--- src/rtl/apu_pkg.sv ---
// apu_pkg: command codes, record layout and sequencer state encoding
package apu_pkg;
    localparam logic [7:0] CMD_WR   = 8'h01;
    localparam logic [7:0] CMD_DLY  = 8'h02;
    localparam logic [7:0] CMD_POLL = 8'h03;
    localparam logic [7:0] CMD_END  = 8'hFF;
    localparam int REC_LEN = 4;
    typedef enum logic [3:0] {
        IDLE, F_CMD, F_ALO, F_AHI, F_DAT, EXEC,
        IO_WR, IO_RD, POLL_GAP, DELAY, DONE, ERR
    } state_t;
endpackage

--- src/rtl/apu_io_master.sv ---
// apu_io_master: level request/ack handshake for writes and polled reads with retry gap
module apu_io_master #(
    parameter int MAX_POLL = 255
) (
    input  logic        clk,
    input  logic        rst,
    input  logic        i_wr_go,
    input  logic        i_rd_go,
    input  logic [15:0] i_addr,
    input  logic [7:0]  i_data,
    input  logic        i_io_ack,
    input  logic [7:0]  i_io_rdata,
    output logic        o_io_wr,
    output logic        o_io_rd,
    output logic [15:0] o_io_addr,
    output logic [7:0]  o_io_wdata,
    output logic        o_wr_done,
    output logic        o_rd_match,
    output logic        o_rd_retry,
    output logic        o_rd_fail
);
    localparam int CW = $clog2(MAX_POLL + 1);
    logic [CW-1:0] r_att;
    logic [7:0]    r_expect;
    logic          r_gap;
    logic          w_wr_ack, w_rd_ack, w_hit, w_last;
    assign w_wr_ack   = i_io_ack & o_io_wr;
    assign w_rd_ack   = i_io_ack & o_io_rd;
    assign w_hit      = i_io_rdata == r_expect;
    assign w_last     = r_att == CW'(MAX_POLL);
    assign o_wr_done  = w_wr_ack;
    assign o_rd_match = w_rd_ack & w_hit;
    assign o_rd_retry = w_rd_ack & ~w_hit & ~w_last;
    assign o_rd_fail  = w_rd_ack & ~w_hit & w_last;
    always_ff @(posedge clk) begin
        if (rst) begin
            o_io_wr    <= 1'b0;
            o_io_rd    <= 1'b0;
            o_io_addr  <= '0;
            o_io_wdata <= '0;
            r_expect   <= '0;
            r_att      <= '0;
            r_gap      <= 1'b0;
        end else if (i_wr_go) begin
            o_io_wr    <= 1'b1;
            o_io_addr  <= i_addr;
            o_io_wdata <= i_data;
        end else if (i_rd_go) begin
            o_io_rd   <= 1'b1;
            o_io_addr <= i_addr;
            r_expect  <= i_data;
            r_att     <= CW'(1);
        end else if (r_gap) begin
            r_gap   <= 1'b0;
            o_io_rd <= 1'b1;
            r_att   <= r_att + 1'b1;
        end else begin
            if (w_wr_ack)
                o_io_wr <= 1'b0;
            if (w_rd_ack) begin
                o_io_rd <= 1'b0;
                r_gap   <= ~w_hit & ~w_last;
            end
        end
    end
endmodule

--- src/rtl/apu_init_sequencer.sv ---
// apu_init_sequencer: replays a ROM command table as I/O-bus transactions while holding the CPU
module apu_init_sequencer
    import apu_pkg::*;
#(
    parameter int                ROM_AW      = 10,
    parameter logic [ROM_AW-1:0] BASE_ADDR   = '0,
    parameter int                DELAY_SHIFT = 4,
    parameter int                MAX_POLL    = 255
) (
    input  logic              clk,
    input  logic              rst,
    input  logic              i_start,
    output logic              o_busy,
    output logic              o_done,
    output logic              o_err,
    output logic              o_cpu_hold,
    output logic [ROM_AW-1:0] o_rom_addr,
    input  logic [7:0]        i_rom_data,
    output logic [15:0]       o_io_addr,
    output logic [7:0]        o_io_wdata,
    output logic              o_io_wr,
    output logic              o_io_rd,
    input  logic [7:0]        i_io_rdata,
    input  logic              i_io_ack
);
    localparam int CW = 8 + DELAY_SHIFT;
    state_t        r_state;
    logic [7:0]    r_cmd, r_alo, r_ahi, r_dat;
    logic [CW-1:0] r_cnt;
    logic          w_wr_go, w_rd_go, w_wr_done, w_rd_match, w_rd_retry, w_rd_fail;
    assign w_wr_go = r_state == EXEC && r_cmd == CMD_WR;
    assign w_rd_go = r_state == EXEC && r_cmd == CMD_POLL;
    apu_io_master #(.MAX_POLL(MAX_POLL)) u_io (
        .clk        (clk),
        .rst        (rst),
        .i_wr_go    (w_wr_go),
        .i_rd_go    (w_rd_go),
        .i_addr     ({r_ahi, r_alo}),
        .i_data     (r_dat),
        .i_io_ack   (i_io_ack),
        .i_io_rdata (i_io_rdata),
        .o_io_wr    (o_io_wr),
        .o_io_rd    (o_io_rd),
        .o_io_addr  (o_io_addr),
        .o_io_wdata (o_io_wdata),
        .o_wr_done  (w_wr_done),
        .o_rd_match (w_rd_match),
        .o_rd_retry (w_rd_retry),
        .o_rd_fail  (w_rd_fail)
    );
    always_ff @(posedge clk) begin
        if (rst) begin
            r_state    <= IDLE;
            o_busy     <= 1'b0;
            o_done     <= 1'b0;
            o_err      <= 1'b0;
            o_cpu_hold <= 1'b1;
            o_rom_addr <= BASE_ADDR;
            {r_cmd, r_alo, r_ahi, r_dat} <= '0;
            r_cnt      <= '0;
        end else begin
            o_done <= 1'b0;
            case (r_state)
                IDLE: if (i_start) begin
                    r_state    <= F_CMD;
                    o_busy     <= 1'b1;
                    o_cpu_hold <= 1'b1;
                    o_err      <= 1'b0;
                    o_rom_addr <= BASE_ADDR;
                end
                F_CMD, F_ALO, F_AHI, F_DAT: begin
                    // bytes shift in so that after F_DAT r_cmd holds the first byte of the record
                    {r_cmd, r_alo, r_ahi, r_dat} <= {r_alo, r_ahi, r_dat, i_rom_data};
                    if (r_state == F_CMD && i_rom_data == CMD_END) begin
                        r_state    <= DONE;
                        o_done     <= 1'b1;
                        o_busy     <= 1'b0;
                        o_cpu_hold <= 1'b0;
                    end else if (&o_rom_addr) begin
                        r_state    <= ERR;
                        o_err      <= 1'b1;
                        o_busy     <= 1'b0;
                        o_cpu_hold <= 1'b0;
                    end else begin
                        o_rom_addr <= o_rom_addr + 1'b1;
                        r_state    <= r_state == F_DAT ? EXEC : state_t'(r_state + 4'd1);
                    end
                end
                EXEC: case (r_cmd)
                    CMD_WR:   r_state <= IO_WR;
                    CMD_POLL: r_state <= IO_RD;
                    CMD_DLY: begin
                        r_state <= DELAY;
                        r_cnt   <= CW'(r_dat) << DELAY_SHIFT;
                    end
                    default: begin
                        r_state    <= ERR;
                        o_err      <= 1'b1;
                        o_busy     <= 1'b0;
                        o_cpu_hold <= 1'b0;
                    end
                endcase
                IO_WR: if (w_wr_done) r_state <= F_CMD;
                IO_RD: begin
                    if (w_rd_match)
                        r_state <= F_CMD;
                    else if (w_rd_retry)
                        r_state <= POLL_GAP;
                    else if (w_rd_fail) begin
                        r_state    <= ERR;
                        o_err      <= 1'b1;
                        o_busy     <= 1'b0;
                        o_cpu_hold <= 1'b0;
                    end
                end
                POLL_GAP: r_state <= IO_RD;
                DELAY: begin
                    r_cnt   <= r_cnt - 1'b1;
                    r_state <= r_cnt == '0 ? F_CMD : DELAY;
                end
                default: r_state <= IDLE;
            endcase
        end
    end
endmodule

--- config.mk ---
export PLATFORM = ihp-sg13g2
export DESIGN_NAME = apu_init_sequencer
export DESIGN_NICKNAME = d
export VERILOG_FILES = /design/src/rtl/apu_pkg.sv /design/src/rtl/apu_io_master.sv /design/src/rtl/apu_init_sequencer.sv
export SDC_FILE = /design/constraint.sdc
export NUM_CORES = 1
export LEC_CHECK = 0
export BUFFER_PORTS_ARGS = -buffer_cell sg13g2_buf_2
export CAP_MARGIN = 20
export CORE_AREA = 20 20 151 154
export CTS_CLUSTER_SIZE = 8
export DETAILED_ROUTE_END_ITERATION = 10
export DIE_AREA = 0 0 171 174
export GPL_TIMING_DRIVEN = 0
export HOLD_SLACK_MARGIN = 0.15
export PLACE_DENSITY_LB_ADDON = 0.15
export SYNTH_ARGS = -nofsm -noshare
export SYNTH_HDL_FRONTEND = slang
export SYNTH_SLANG_ARGS = --single-unit
--- constraint.sdc ---
create_clock -name clk -period 1.6 [get_ports clk]
set_input_delay 0.32 -clock clk [delete_from_list [all_inputs] [get_ports clk]]
set_output_delay 0.32 -clock clk [all_outputs]
set_load 0.02 [all_outputs]
* After elaboration in Yosys (flattened, before gate mapping)
Index checks and enable logic that the tools add are counted.
Word-level totals: output and inout bits 40, bits in registers 105, logic and storage cells 136
Operators by class: equality and inequality tests 29, bitwise gates (word level) 12, add/sub/neg operators 4, reductions and logical operators 26, mux-type cells 47
Operators with widths (count):
- $mux 4 | 9
- $mux 16 | 2
- $mux 10 | 3
- $pmux 4 s7 | 1
- $mux 1 | 24
- $pmux 12 s2 | 1
- $pmux 10 s2 | 1
- $eq 4x3->1 const B | 4
- $eq 8x2->1 const B | 2
- $eq 8x8->1 const B | 2
- $mux 8 | 2
- $ne 2x2->1 const B | 7
- $logic_not 12->1 | 1
- $mux 12 | 1
- $pmux 4 s3 | 1
- $sub 12x1->12 const B | 1
- $add 10x1->10 const B | 1
- $ne 2x1->1 const B | 5
- $reduce_and 10->1 | 1
- $reduce_and 2->1 | 5
- $reduce_bool 2->1 | 5
- $add 8x1->8 const B | 1
- $eq 4x2->1 const B | 2
- $eq 4x4->1 const B | 2
- other kinds (20) | 34

* Depth between registers and ports, before layout
Gate-level depths: netlist (run 1).
word-level depth 8, mapped depth 9, depth with buffers taken out 5

* Hierarchy
From an unflattened synthesis (run 1), not the netlist that was laid out.
Second synthesis, totals: cell total of the unflattened synthesis 628, area, all modules 9944.5 µm²
Modules (own cells, without submodules):
- apu_init_sequencer | seq. area each 3037.3 µm², area each 6234.0 µm², instances 1, cells each 408
- apu_io_master | seq. area each 2106.5 µm², area each 3710.4 µm², instances 1, cells each 220

* Least setup slack after synthesis (run 1)
Ideal clock, no wire load.
kind register to register, start register o_rom_addr[0], end register o_rom_addr[5], cell stages (with the launch flop) 9, path slack 0.348 ns, data arrival time 1.131 ns, library setup time 0.122 ns, data required time 1.478 ns, period minus slack after synthesis 1.252 ns, path buffers 3, cell sequence dfrbpq_1 > buf_2 > and3_1 > buf_1 > and4_1 > a221oi_1 > buf_2 > nand3_1 > mux2_1
On the way: word-level cells in the longest chain between the ends 4, elaborated cells on any way between the ends 7, classes of those cells 1 x add/sub; 1 x eq/ne; 3 x mux; 2 x reduce/logical
Ends and longest elaborated chain:
- start, declared | RTL line apu_init_sequencer.sv:17 | output logic [ROM_AW-1:0] o_rom_addr,
- start signal, assigned | RTL line apu_init_sequencer.sv:85 | o_rom_addr <= o_rom_addr + 1'b1;
- $add 10x1->10 | RTL line apu_init_sequencer.sv:85
- $mux 10 | RTL line apu_init_sequencer.sv:79 | end else if (&o_rom_addr) begin
- $mux 10 | RTL line apu_init_sequencer.sv:74 | if (r_state == F_CMD && i_rom_data == CMD_END) begin
- $pmux 10 s2 | RTL line apu_init_sequencer.sv:63 | case (r_state)
Several ways; a longest one is shown, not always the timed one. The select of a mux whose other input is x is not followed. A chain may end at the register's enable or synchronous reset.

* Worst setup path after layout (run 1)
start register r_state[0], end register u_io.r_att[0]
On the way: word-level cells in the longest chain between the ends 4, elaborated cells on any way between the ends 7, classes of those cells 1 x eq/ne; 1 x mux; 1 x bitwise; 4 x reduce/logical
Ends and longest elaborated chain:
- start, declared | RTL line apu_init_sequencer.sv:27 | state_t r_state;
- start signal, assigned | RTL line apu_init_sequencer.sv:86 | r_state <= r_state == F_DAT ? EXEC : state_t'(r_state + 4'd1);
- start signal, assigned | RTL line apu_init_sequencer.sv:119 | r_state <= r_cnt == '0 ? F_CMD : DELAY;
- $eq 4x3->1 (*) | RTL line apu_init_sequencer.sv:31, apu_init_sequencer.sv:32
- $logic_and 1x1->1 (on tied branches) | RTL line apu_init_sequencer.sv:32, apu_init_sequencer.sv:31
- $reduce_bool 2->1 (no source line) / $not 1->1 (equally long branches)
- $reduce_and 2->1 (no source line)
- end signal, assigned | RTL line apu_io_master.sv:56 | r_att <= r_att + 1'b1;
- end, declared | RTL line apu_io_master.sv:23 | logic [CW-1:0] r_att;
Mark *: on every way between the ends. The rest lies on a longest branch, timed or not.

==> reports/results.txt, run 1 <==
Min-Delay Path Class = in -> reg
post-DP HPWL = 16800 um
antenna violations before repair = 0
switch share = 24.8%
main area contributors after synthesis = dfrbpq_1, nand2_1, a21oi_1, nand3_1, o21ai_1
Synth cell types = 33
pwr/cell area = 580 nW/um^2
Slew @ Worst Pin = 0.309 ns
Fmax achieved = 657 MHz
flop and latch count out of synthesis = 105
P_int = 5230 uW
multi-input gate area in the final layout = 4230 sq um
Seq/Total Area, Yosys = 52.2%
Final Wtd Congestion = 0.553
area leader, netlist = dfrbpq_1
number of setup violations in the final report = 0
post-synthesis xor/xnor area fraction = 1.77%
Tcrit/Tclk final = 95.1%
Worst Setup Start Kind = flip-flop
Fill cells = 811
Well-Tap Cells = 0
combinational share of power = 22.3%
# nets final = 872
DR vias/cell = 6.05
root buffer cell = buf_4
largest net degree at the start of global routing = 17
storage element area = 5150 sq um
Initial Utilization = 58.8%
top cell type's share of synthesized area = 52.2%
# H-tree levels = 4
commonest non-fill, non-tap cell in the layout = nand2_1
final std cells w/o fill = 857
simple-gate share of the synthesized area = 26.0%
synth warn = 1
Reg clk slew, reported paths = 0.04 ns
Max IR drop VDD = 7.01 mV
Pwr Total = 6960 uW
LEAKAGE = 0.356 uW
largest family of logic cells by synthesized area = simple AND/OR/NAND/NOR gates
Overflow after GRT = 0
DR WL/cell = 24.7 um
Hold Vio Cnt, Final = 0
vias after detailed routing = 5186
WL final = 21100 um
# clock sinks = 105
CTS tree = built
I/O Pins = 60
setup tns final = 0 ns
first-pass GRT wire length = 32800 um
# diodes = 0
Max FO, Critical Path = 8
post-route ant nets = 0
P_sw = 1730 uW
max-fanout violation count = 1
Slew HR = 87.7%
FP Rows = 34
# DRC = 0
Syn Inst Count = 628
Setup crit end kind = flip-flop
Critical Path AT = 1.74 ns
Die H = 174 um
Reg2Reg Setup Slack = 0.08 ns
Die W = 171 um
sequential share of power = 57.6%
placed cells = 824
most frequent cells in the layout = nand2_1, a21oi_1, tiehi
CP Class = reg -> reg
CTS max path bufs = 2
Syn Area/Cell = 15.7 sq um
DRT Pass-1 Iters = 5
share of cells above drive strength 1 = 13.4%
Final Critical Period = 1.52 ns
Overall Global Routing Usage = 9.63%
Cell Area, Synth = 9860 sq um
Die ar. = 29800 sq um
clock share of power = 20.1%
failing checks = fanout limit
Top FF cell, synth = dfrbpq_1
Port Buffers = 59
max cap viols = 0
max-slew violation count = 0
status = complete, but fails checks
area delta synth->final = 21.8%
worst skew pair latency = 0.34 ns
post-synthesis compound-gate area fraction = 14.9%
Post-Route Skew = 0.00931 ns
mux contribution to synthesized area = 0.184%
WP data required = 1.82 ns
number of global-route vias before repair = 4953
core area = 16800 sq um
Initial DRC Count = 325
TritonCTS buffer count = 17
==> area by class of cell <==
type                            instances  share of cell area (%)
Buffer                                 42                    3.20
Clock buffer                           17                    3.26
Clock inverter                          7                   0.317
Inverter                               17                   0.785
Multi-Input combinational cell        461                    35.2
Sequential cell                       105                    42.8
Tie cell                              105                    6.34
Timing Repair Buffer                  103                    8.02
==> power groups by stage <==
| stage | Combinational, uW | Clock, uW | Sequential (uW) |
|---|---|---|---|
| floorplan | 941 | 0 | 4000 |
| global placement | 1280 | 0 | 4040 |
| detailed placement | 1430 | 0 | 4050 |
| CTS | 1470 | 1410 | 4010 |
| global route | 1690 | 1500 | 4030 |
| finish | 1550 | 1400 | 4010 |
==> logic make-up (layout without fill, tap and decap cells) <==
| logic type | count (synthesis) | in the layout |
|---|---|---|
| other | 1 | 105 |
| buffers and inverters | 61 | 186 |
| XOR/XNOR | 12 | 12 |
| AND/OR/NAND/NOR | 294 | 294 |
| AO/OA/AOI/OAI | 154 | 154 |
| flip-flops | 105 | 105 |
| multiplexers | 1 | 1 |
==> state kept, by name (all words and copies together) (netlist names) <==
name and count:
u_io.o_io_rd 1, r_ahi 8, u_io.r_att 8, u_io.o_io_wr 1
o_rom_addr 10, u_io.o_io_wdata 8, r_cnt 12, u_io.r_gap 1
u_io.r_expect 8, o_err 1, r_alo 8, u_io.o_io_addr 16
o_done 1, r_dat 8, r_state 4, o_cpu_hold 1
o_busy 1, r_cmd 8
==> worst max-delay path, stage by stage (launching register included) <==
cell and delay (ns):
dfrbpq_2 0.19, buf_8 0.07, buf_4 0.11, nor2b_2 0.11
buf_4 0.11, and4_1 0.14, buf_2 0.09, buf_4 0.12
nand3_1 0.11, buf_2 0.11, buf_4 0.10, nand2_1 0.06
a21oi_1 0.07
==> final timing paths <==
path / start / endpoint / cells after the start
worst max-delay path: r_state[0] / u_io.r_att[0] / 12
worst min-delay path: i_rom_data[5] / r_dat[5] / 3
worst max register to register: r_state[0] / u_io.r_att[0] / 12
worst min register to register: u_io.o_io_addr[4] / u_io.o_io_addr[4] / 2
==> routing by layer <==
metal | track usage [%] | wire [um] | vias to the layer above
Metal2 | 24.7 | 10700 | 2359
Metal4 | 0.360 | 1370 | 10
Metal3 | 14.5 | 8950 | 234
Metal5 | 0 | 88 | -
Metal1 | - | - | 2583
==> cells in the mapped netlist, drive strengths merged (9+ instances only) <==
| master | number |
|---|---|
| and3 | 12 |
| and2 | 16 |
| buf | 44 |
| dfrbpq | 105 |
| nand3 | 30 |
| nor2b | 9 |
| nor2 | 23 |
| nor3 | 11 |
| inv | 17 |
| a21oi | 105 |
| o21ai | 27 |
| nand4 | 9 |
| and4 | 10 |
| xnor2 | 11 |
| nand2b | 10 |
| nand2 | 145 |
==> timing repair <==
item | in CTS | in global routing
hold endpoints to repair | 3 | 0
hold buffers | 3 | 0
cloned | 0 | 0
endpoints found under the setup margin | 83 | 78
setup buffers | 3 | 5
resized for setup | 14 | 12
pin swaps | 1 | 7
==> through the flow <==
stage / worst slack (ns) / hold slack, ns / instance area [sq um] / utilization, %
after floorplan: 0.348 / 0.278 / 10600 / -
after global placement: 0.140 / 0.286 / 11200 / 66.5
after detailed placement: -0.383 / 0.289 / 11400 / 67.9
after CTS: 0.00901 / 0.151 / 11900 / 71.1
after global routing: -0.0235 / 0.156 / 12000 / 71.6
final: 0.0783 / 0.166 / 12000 / 71.6
(Power assumes the default switching activity.)
==> run 2: changes to the inputs <==
==> constraint.sdc (replaced) <==
create_clock -name clk -period 1.6 [get_ports clk]
set_input_delay 0.4 -clock clk [delete_from_list [all_inputs] [get_ports clk]]
set_output_delay 0.4 -clock clk [all_outputs]
set_load 0.02 [all_outputs]
==> run 2 against run 1 <==
Effect of this change: the flow still finishes with violations (fanout limit); sequential share of layout area grew 0.18 points; routed wire length shrank 0.27%; hold slack gained 0.078 ns; register-to-register slack is essentially flat; flip-flop and latch count is the same; sequential power is essentially flat; utilization shrank 0.29 points; largest power group unchanged.
==> reports/results.txt, run 2 (synthesis gave the netlist of run 1 again) <==
storage element area = 5150 sq um
Initial DRC Count = 355
commonest non-fill, non-tap cell in the layout = nand2_1
Fill cells = 813
status = complete, but fails checks
WL Metal2 = 10800 um
Reg2Reg Setup Slack = 0.08 ns
DRT Pass-1 Iters = 4
WHS Endpoint = r_dat[6]
Setup crit end kind = flip-flop
post-DP HPWL = 16800 um
WP data required = 1.82 ns
Overall Global Routing Usage = 9.60%
Port Buffers = 59
final std cells w/o fill = 854
Final Wtd Congestion = 0.553
root buffer cell = buf_4
# DRC = 0
Post-CTS Hold Fix Bufs = 0
combinational share of power = 22.4%
Overflow after GRT = 0
Critical Path AT = 1.74 ns
P_sw = 1740 uW
worst skew pair latency = 0.34 ns
multi-input gate area in the final layout = 4230 sq um
routing usage on Metal4 = 0.360%
Metal3 WL = 8950 um
setup tns final = 0 ns
placed inst area = 11400 sq um
pwr/cell area = 582 nW/um^2
max FFs per register = 16
placed cells = 824
GR Util Metal3 = 14.6%
# diodes = 0
Slew HR = 87.6%
share of cells above drive strength 1 = 13.5%
I/O Pins = 60
Hold Vio Cnt, Final = 0
Fmax achieved = 658 MHz
clock share of power = 20.0%
LEAKAGE = 0.358 uW
WL final = 21100 um
failing checks = fanout limit
post-route ant nets = 0
CTS max path bufs = 2
antenna violations before repair = 0
DR vias/cell = 6.04
final instance area = 12000 sq um
Worst Setup Start Kind = flip-flop
core area = 16800 sq um
Die H = 174 um
max-slew violation count = 0
DR WL/cell = 24.7 um
layer with the highest usage = Metal2
vias after detailed routing = 5155
P_int = 5230 uW
number of setup violations in the final report = 0
Well-Tap Cells = 0
Max IR drop VDD = 7.16 mV
Metal4 wire length = 1210 um
Final Critical Period = 1.52 ns
Reg clk slew, reported paths = 0.04 ns
Post-Route Skew = 0.00855 ns
area delta synth->final = 21.3%
Die W = 171 um
max cap viols = 0
Tcrit/Tclk final = 95.0%
Hold Path Depth = 3
TritonCTS buffer count = 17
hold path start = i_rom_data[6]
first-pass GRT wire length = 32700 um
Initial Utilization = 58.8%
# nets final = 869
R2R cell count = 12
reg2reg start = r_state[0]
largest net degree at the start of global routing = 17
# clock sinks = 105
number of global-route vias before repair = 4943
most frequent cells in the layout = nand2_1, a21oi_1, tiehi
global routing usage on Metal2 = 24.6%
sequential share of power = 57.6%
CP Class = reg -> reg
Min-Delay Path Class = in -> reg
# H-tree levels = 4
Max FO, Critical Path = 8
register with the most flip-flops = u_io.o_io_addr
CTS tree = built
capture point of the worst reg-to-reg path = u_io.r_att[0]
FP Rows = 34
Slew @ Worst Pin = 0.310 ns
Largest regs = u_io.o_io_addr: 16 flops, r_cnt: 12 flops, o_rom_addr: 10 flops
switch share = 24.9%
max-fanout violation count = 1
Die ar. = 29800 sq um
## run 2: layer usage
metal | share of wire [%] | vias to the layer above
Metal1 | - | 2578
Metal3 | 42 | 216
Metal5 | 0.38 | -
Metal4 | 5.7 | 8
Metal2 | 51 | 2353
## run 2: power groups by stage
stage,sequential (uW),combinational [uW],clock [uW]
after detailed placement,4050,1430,0
after global placement,4040,1280,0
after global routing,4030,1690,1500
final,4010,1560,1400
after CTS,4010,1460,1410
after floorplan,4000,941,0
## run 2: how the worst max path moves through the flow
stage,from,to,slack (ns),cells after the start
2_1_floorplan,o_rom_addr[0],o_rom_addr[5],0.35,8
3_3_place_gp,rst,u_io.o_io_wdata[7],0.12,5
3_5_place_dp,r_state[0],u_io.o_io_addr[11],-0.38,12
4_1_cts,r_state[0],r_cnt[10],0.009,11
5_1_grt,r_state[0],o_rom_addr[0],-0.02,12
6_report,r_state[0],u_io.r_att[0],0.08,12
## run 2: critical path: stages, from the launching register on
cell and delay (ns):
dfrbpq_2 0.19, buf_8 0.07, buf_4 0.11, nor2b_2 0.11, buf_4 0.11, and4_1 0.14, buf_2 0.09, buf_4 0.12
nand3_1 0.11, buf_2 0.11, buf_4 0.10, nand2_1 0.06, a21oi_1 0.07
## run 2: final cells by class
type / instances / area share [%]
clock inverter: 7 / 0.318
inverter: 17 / 0.789
timing repair buffer: 100 / 7.64
multi-input combinational: 461 / 35.4
buffer: 42 / 3.22
sequential: 105 / 43.0
clock buffer: 17 / 3.28
tie: 105 / 6.37
## run 2: through the flow
| stage | util (%) | worst slack [ns] | power, uW | hold WS [ns] |
|---|---|---|---|---|
| 2_1_floorplan | - | 0.348 | 4940 | 0.278 |
| 3_3_place_gp | 66.5 | 0.118 | 5330 | 0.286 |
| 3_5_place_dp | 67.9 | -0.383 | 5490 | 0.289 |
| 4_1_cts | 70.8 | 0.00901 | 6890 | 0.225 |
| 5_1_grt | 71.3 | -0.0235 | 7220 | 0.214 |
| 6_report | 71.3 | 0.0803 | 6970 | 0.244 |
## run 2: timing repair
| item | CTS | global route |
|---|---|---|
| pin swaps | 1 | 7 |
| endpoints found under the setup margin | 83 | 78 |
| setup buffers | 3 | 5 |
| resized for setup | 14 | 12 |
==> run 3: changes to the inputs <==
--- a/config.mk
+++ b/config.mk
@@ -11,7 +11,7 @@
 export CTS_CLUSTER_SIZE = 8
 export DETAILED_ROUTE_END_ITERATION = 10
 export DIE_AREA = 0 0 171 174
-export GPL_TIMING_DRIVEN = 0
+export GPL_TIMING_DRIVEN = 1
 export HOLD_SLACK_MARGIN = 0.15
 export PLACE_DENSITY_LB_ADDON = 0.15
 export SYNTH_ARGS = -nofsm -noshare
==> constraint.sdc (replaced) <==
create_clock -name clk -period 1.55 [get_ports clk]
set_input_delay 0.3875 -clock clk [delete_from_list [all_inputs] [get_ports clk]]
set_output_delay 0.3875 -clock clk [all_outputs]
set_load 0.02 [all_outputs]
==> run 3 against run 2 <==
Effect of this change: the flow still finishes with violations (fanout limit); via count shrank 6.7%; highest routed layer is now Metal4; routed wire length decreased by 11%; combinational power down 17%; critical path depth shrank 6; register-to-register slack gained 0.07 ns; utilization decreased by 2.0 points; clock-buffer cell count stayed put; final area decreased by 2.9%; critical path type unchanged; non-clock buffer count is 27 lower.
==> reports/results.txt, run 3 (synthesis gave the netlist of run 1 again) <==
Min Hold Slack = 0.230 ns
post-route ant nets = 0
Post-CTS Hold Fix Bufs = 0
TritonCTS buffer count = 17
CTS tree = built
Reg2Reg Setup Slack = 0.15 ns
sequential share of power = 60.2%
Tcrit/Tclk final = 90.4%
Die W = 171 um
DR vias/cell = 5.82
number of setup violations in the final report = 0
Bufs and invs on worst path = 1
max-slew violation count = 0
reg2reg start = r_cmd[2]
largest net degree at the start of global routing = 17
Max FO, Critical Path = 8
vias after detailed routing = 4812
share of cells above drive strength 1 = 10.4%
P_sw = 1680 uW
Overflow after GRT = 0
hold path start = i_rom_data[7]
Min-Delay Path Class = in -> reg
Critical Path AT = 1.61 ns
number of global-route vias before repair = 4808
Hold Vio Cnt, Final = 0
DR WL/cell = 22.8 um
root buffer cell = buf_4
# diodes = 0
failing checks = fanout limit
Setup Buffers After CTS = 0
first-pass GRT wire length = 30400 um
switch share = 24.3%
Fmax achieved = 714 MHz
max-fanout violation count = 1
# H-tree levels = 4
Setup crit end kind = flip-flop
Overall Global Routing Usage = 8.69%
Slew @ Worst Pin = 0.324 ns
clock share of power = 21.1%
WP data required = 1.76 ns
# DRC = 0
core area = 16800 sq um
Post-Route Skew = 0.00731 ns
max cap viols = 0
Reg clk slew, reported paths = 0.04 ns
WHS Endpoint = r_dat[7]
# clock sinks = 105
unrepaired setup endpoints after global routing = false
Pwr Total = 6910 uW
pwr/cell area = 595 nW/um^2
area delta synth->final = 17.8%
worst skew pair latency = 0.34 ns
FP Rows = 34
Initial Utilization = 58.8%
crit-path cells = nor4_2, and4_1, nand3_1, buf_2, nand2_1, a21oi_1
Port Buffers = 59
Die H = 174 um
final core occ = 69.3%
commonest non-fill, non-tap cell in the layout = nand2_1
Final Critical Period = 1.40 ns
LEAKAGE = 0.368 uW
I/O Pins = 60
setup tns final = 0 ns
Slew HR = 87.1%
# nets final = 842
most frequent cells in the layout = nand2_1, a21oi_1, dfrbpq_1, tiehi, buf_2
Metal4 wire length = 783 um
CP delay by family, top = simple AND/OR/NAND/NOR gates
post-DP HPWL = 14900 um
register with the most flip-flops = u_io.o_io_addr
combinational share of power = 18.7%
Metal3 WL = 8460 um
Well-Tap Cells = 0
CP Class = reg -> reg
status = complete, but fails checks
Largest regs = u_io.o_io_addr: 16 flops, r_cnt: 12 flops, o_rom_addr: 10 flops
Die ar. = 29800 sq um
DRT Pass-1 Iters = 4
CTS max path bufs = 2
P_int = 5240 uW
placed inst area = 11200 sq um
cts repair resizes = 0
slowest stage cell on the critical path = and4_1
WL final = 18800 um
Final Wtd Congestion = 0.563
Hold Path Depth = 3
R2R cell count = 6
max FFs per register = 16
Initial DRC Count = 261
Worst Setup Start Kind = flip-flop
WL Metal2 = 9570 um
capture point of the worst reg-to-reg path = u_io.o_io_wdata[4]
max incr delay on CP = 0.29 ns
antenna violations before repair = 0
Max IR drop VDD = 7.89 mV
final instance area = 11600 sq um
## run 3: final cells by class
type	instances	area, sq um
Multi-Input combinational cell	461	4230
Clock inverter	7	38.1
Timing Repair Buffer	115	967
Sequential cell	105	5140
Clock buffer	17	392
Tie cell	105	762
Fill cell	844	5160
Inverter	17	92.5
## run 3: routing by layer
layer	GRT usage (%)	up-vias	part of all wire, %
Metal5	0	-	0
Metal3	13.8	151	45
Metal4	0.0450	0	4.2
Metal1	-	2527	-
Metal2	21.7	2134	51
## run 3: worst min-delay path, stage by stage
cell     delay, ns
buf_2         0.06
nand2_1       0.03
a21oi_1       0.05
## run 3: power by group through the flow
| stage | registers [uW] | clock network [uW] | logic, uW |
|---|---|---|---|
| 2_1_floorplan | 4130 | 0 | 972 |
| 3_3_place_gp | 4200 | 0 | 1250 |
| 3_5_place_dp | 4210 | 0 | 1270 |
| 4_1_cts | 4160 | 1490 | 1280 |
| 5_1_grt | 4190 | 1580 | 1440 |
| 6_report | 4160 | 1460 | 1290 |
## run 3: through the flow
| stage | worst slack [ns] | cells |
|---|---|---|
| 2_1_floorplan | 0.298 | 732 |
| 3_3_place_gp | 0.156 | 803 |
| 3_5_place_dp | 0.124 | 803 |
| 4_1_cts | 0.133 | 827 |
| 5_1_grt | 0.0244 | 827 |
| 6_report | 0.150 | 827 |
## run 3: worst max path at each step
stage | depth (start not counted) | slack (ns) | from | to
final | 6 | 0.15 | r_cmd[2] | u_io.o_io_wdata[4]
after global placement | 8 | 0.16 | i_rom_data[2] | o_rom_addr[2]
after floorplan | 8 | 0.30 | o_rom_addr[0] | o_rom_addr[5]
after detailed placement | 8 | 0.12 | i_rom_data[1] | o_rom_addr[2]
after global routing | 6 | 0.02 | r_state[1] | r_cmd[4]
after CTS | 6 | 0.13 | r_cmd[3] | u_io.o_io_wdata[4]
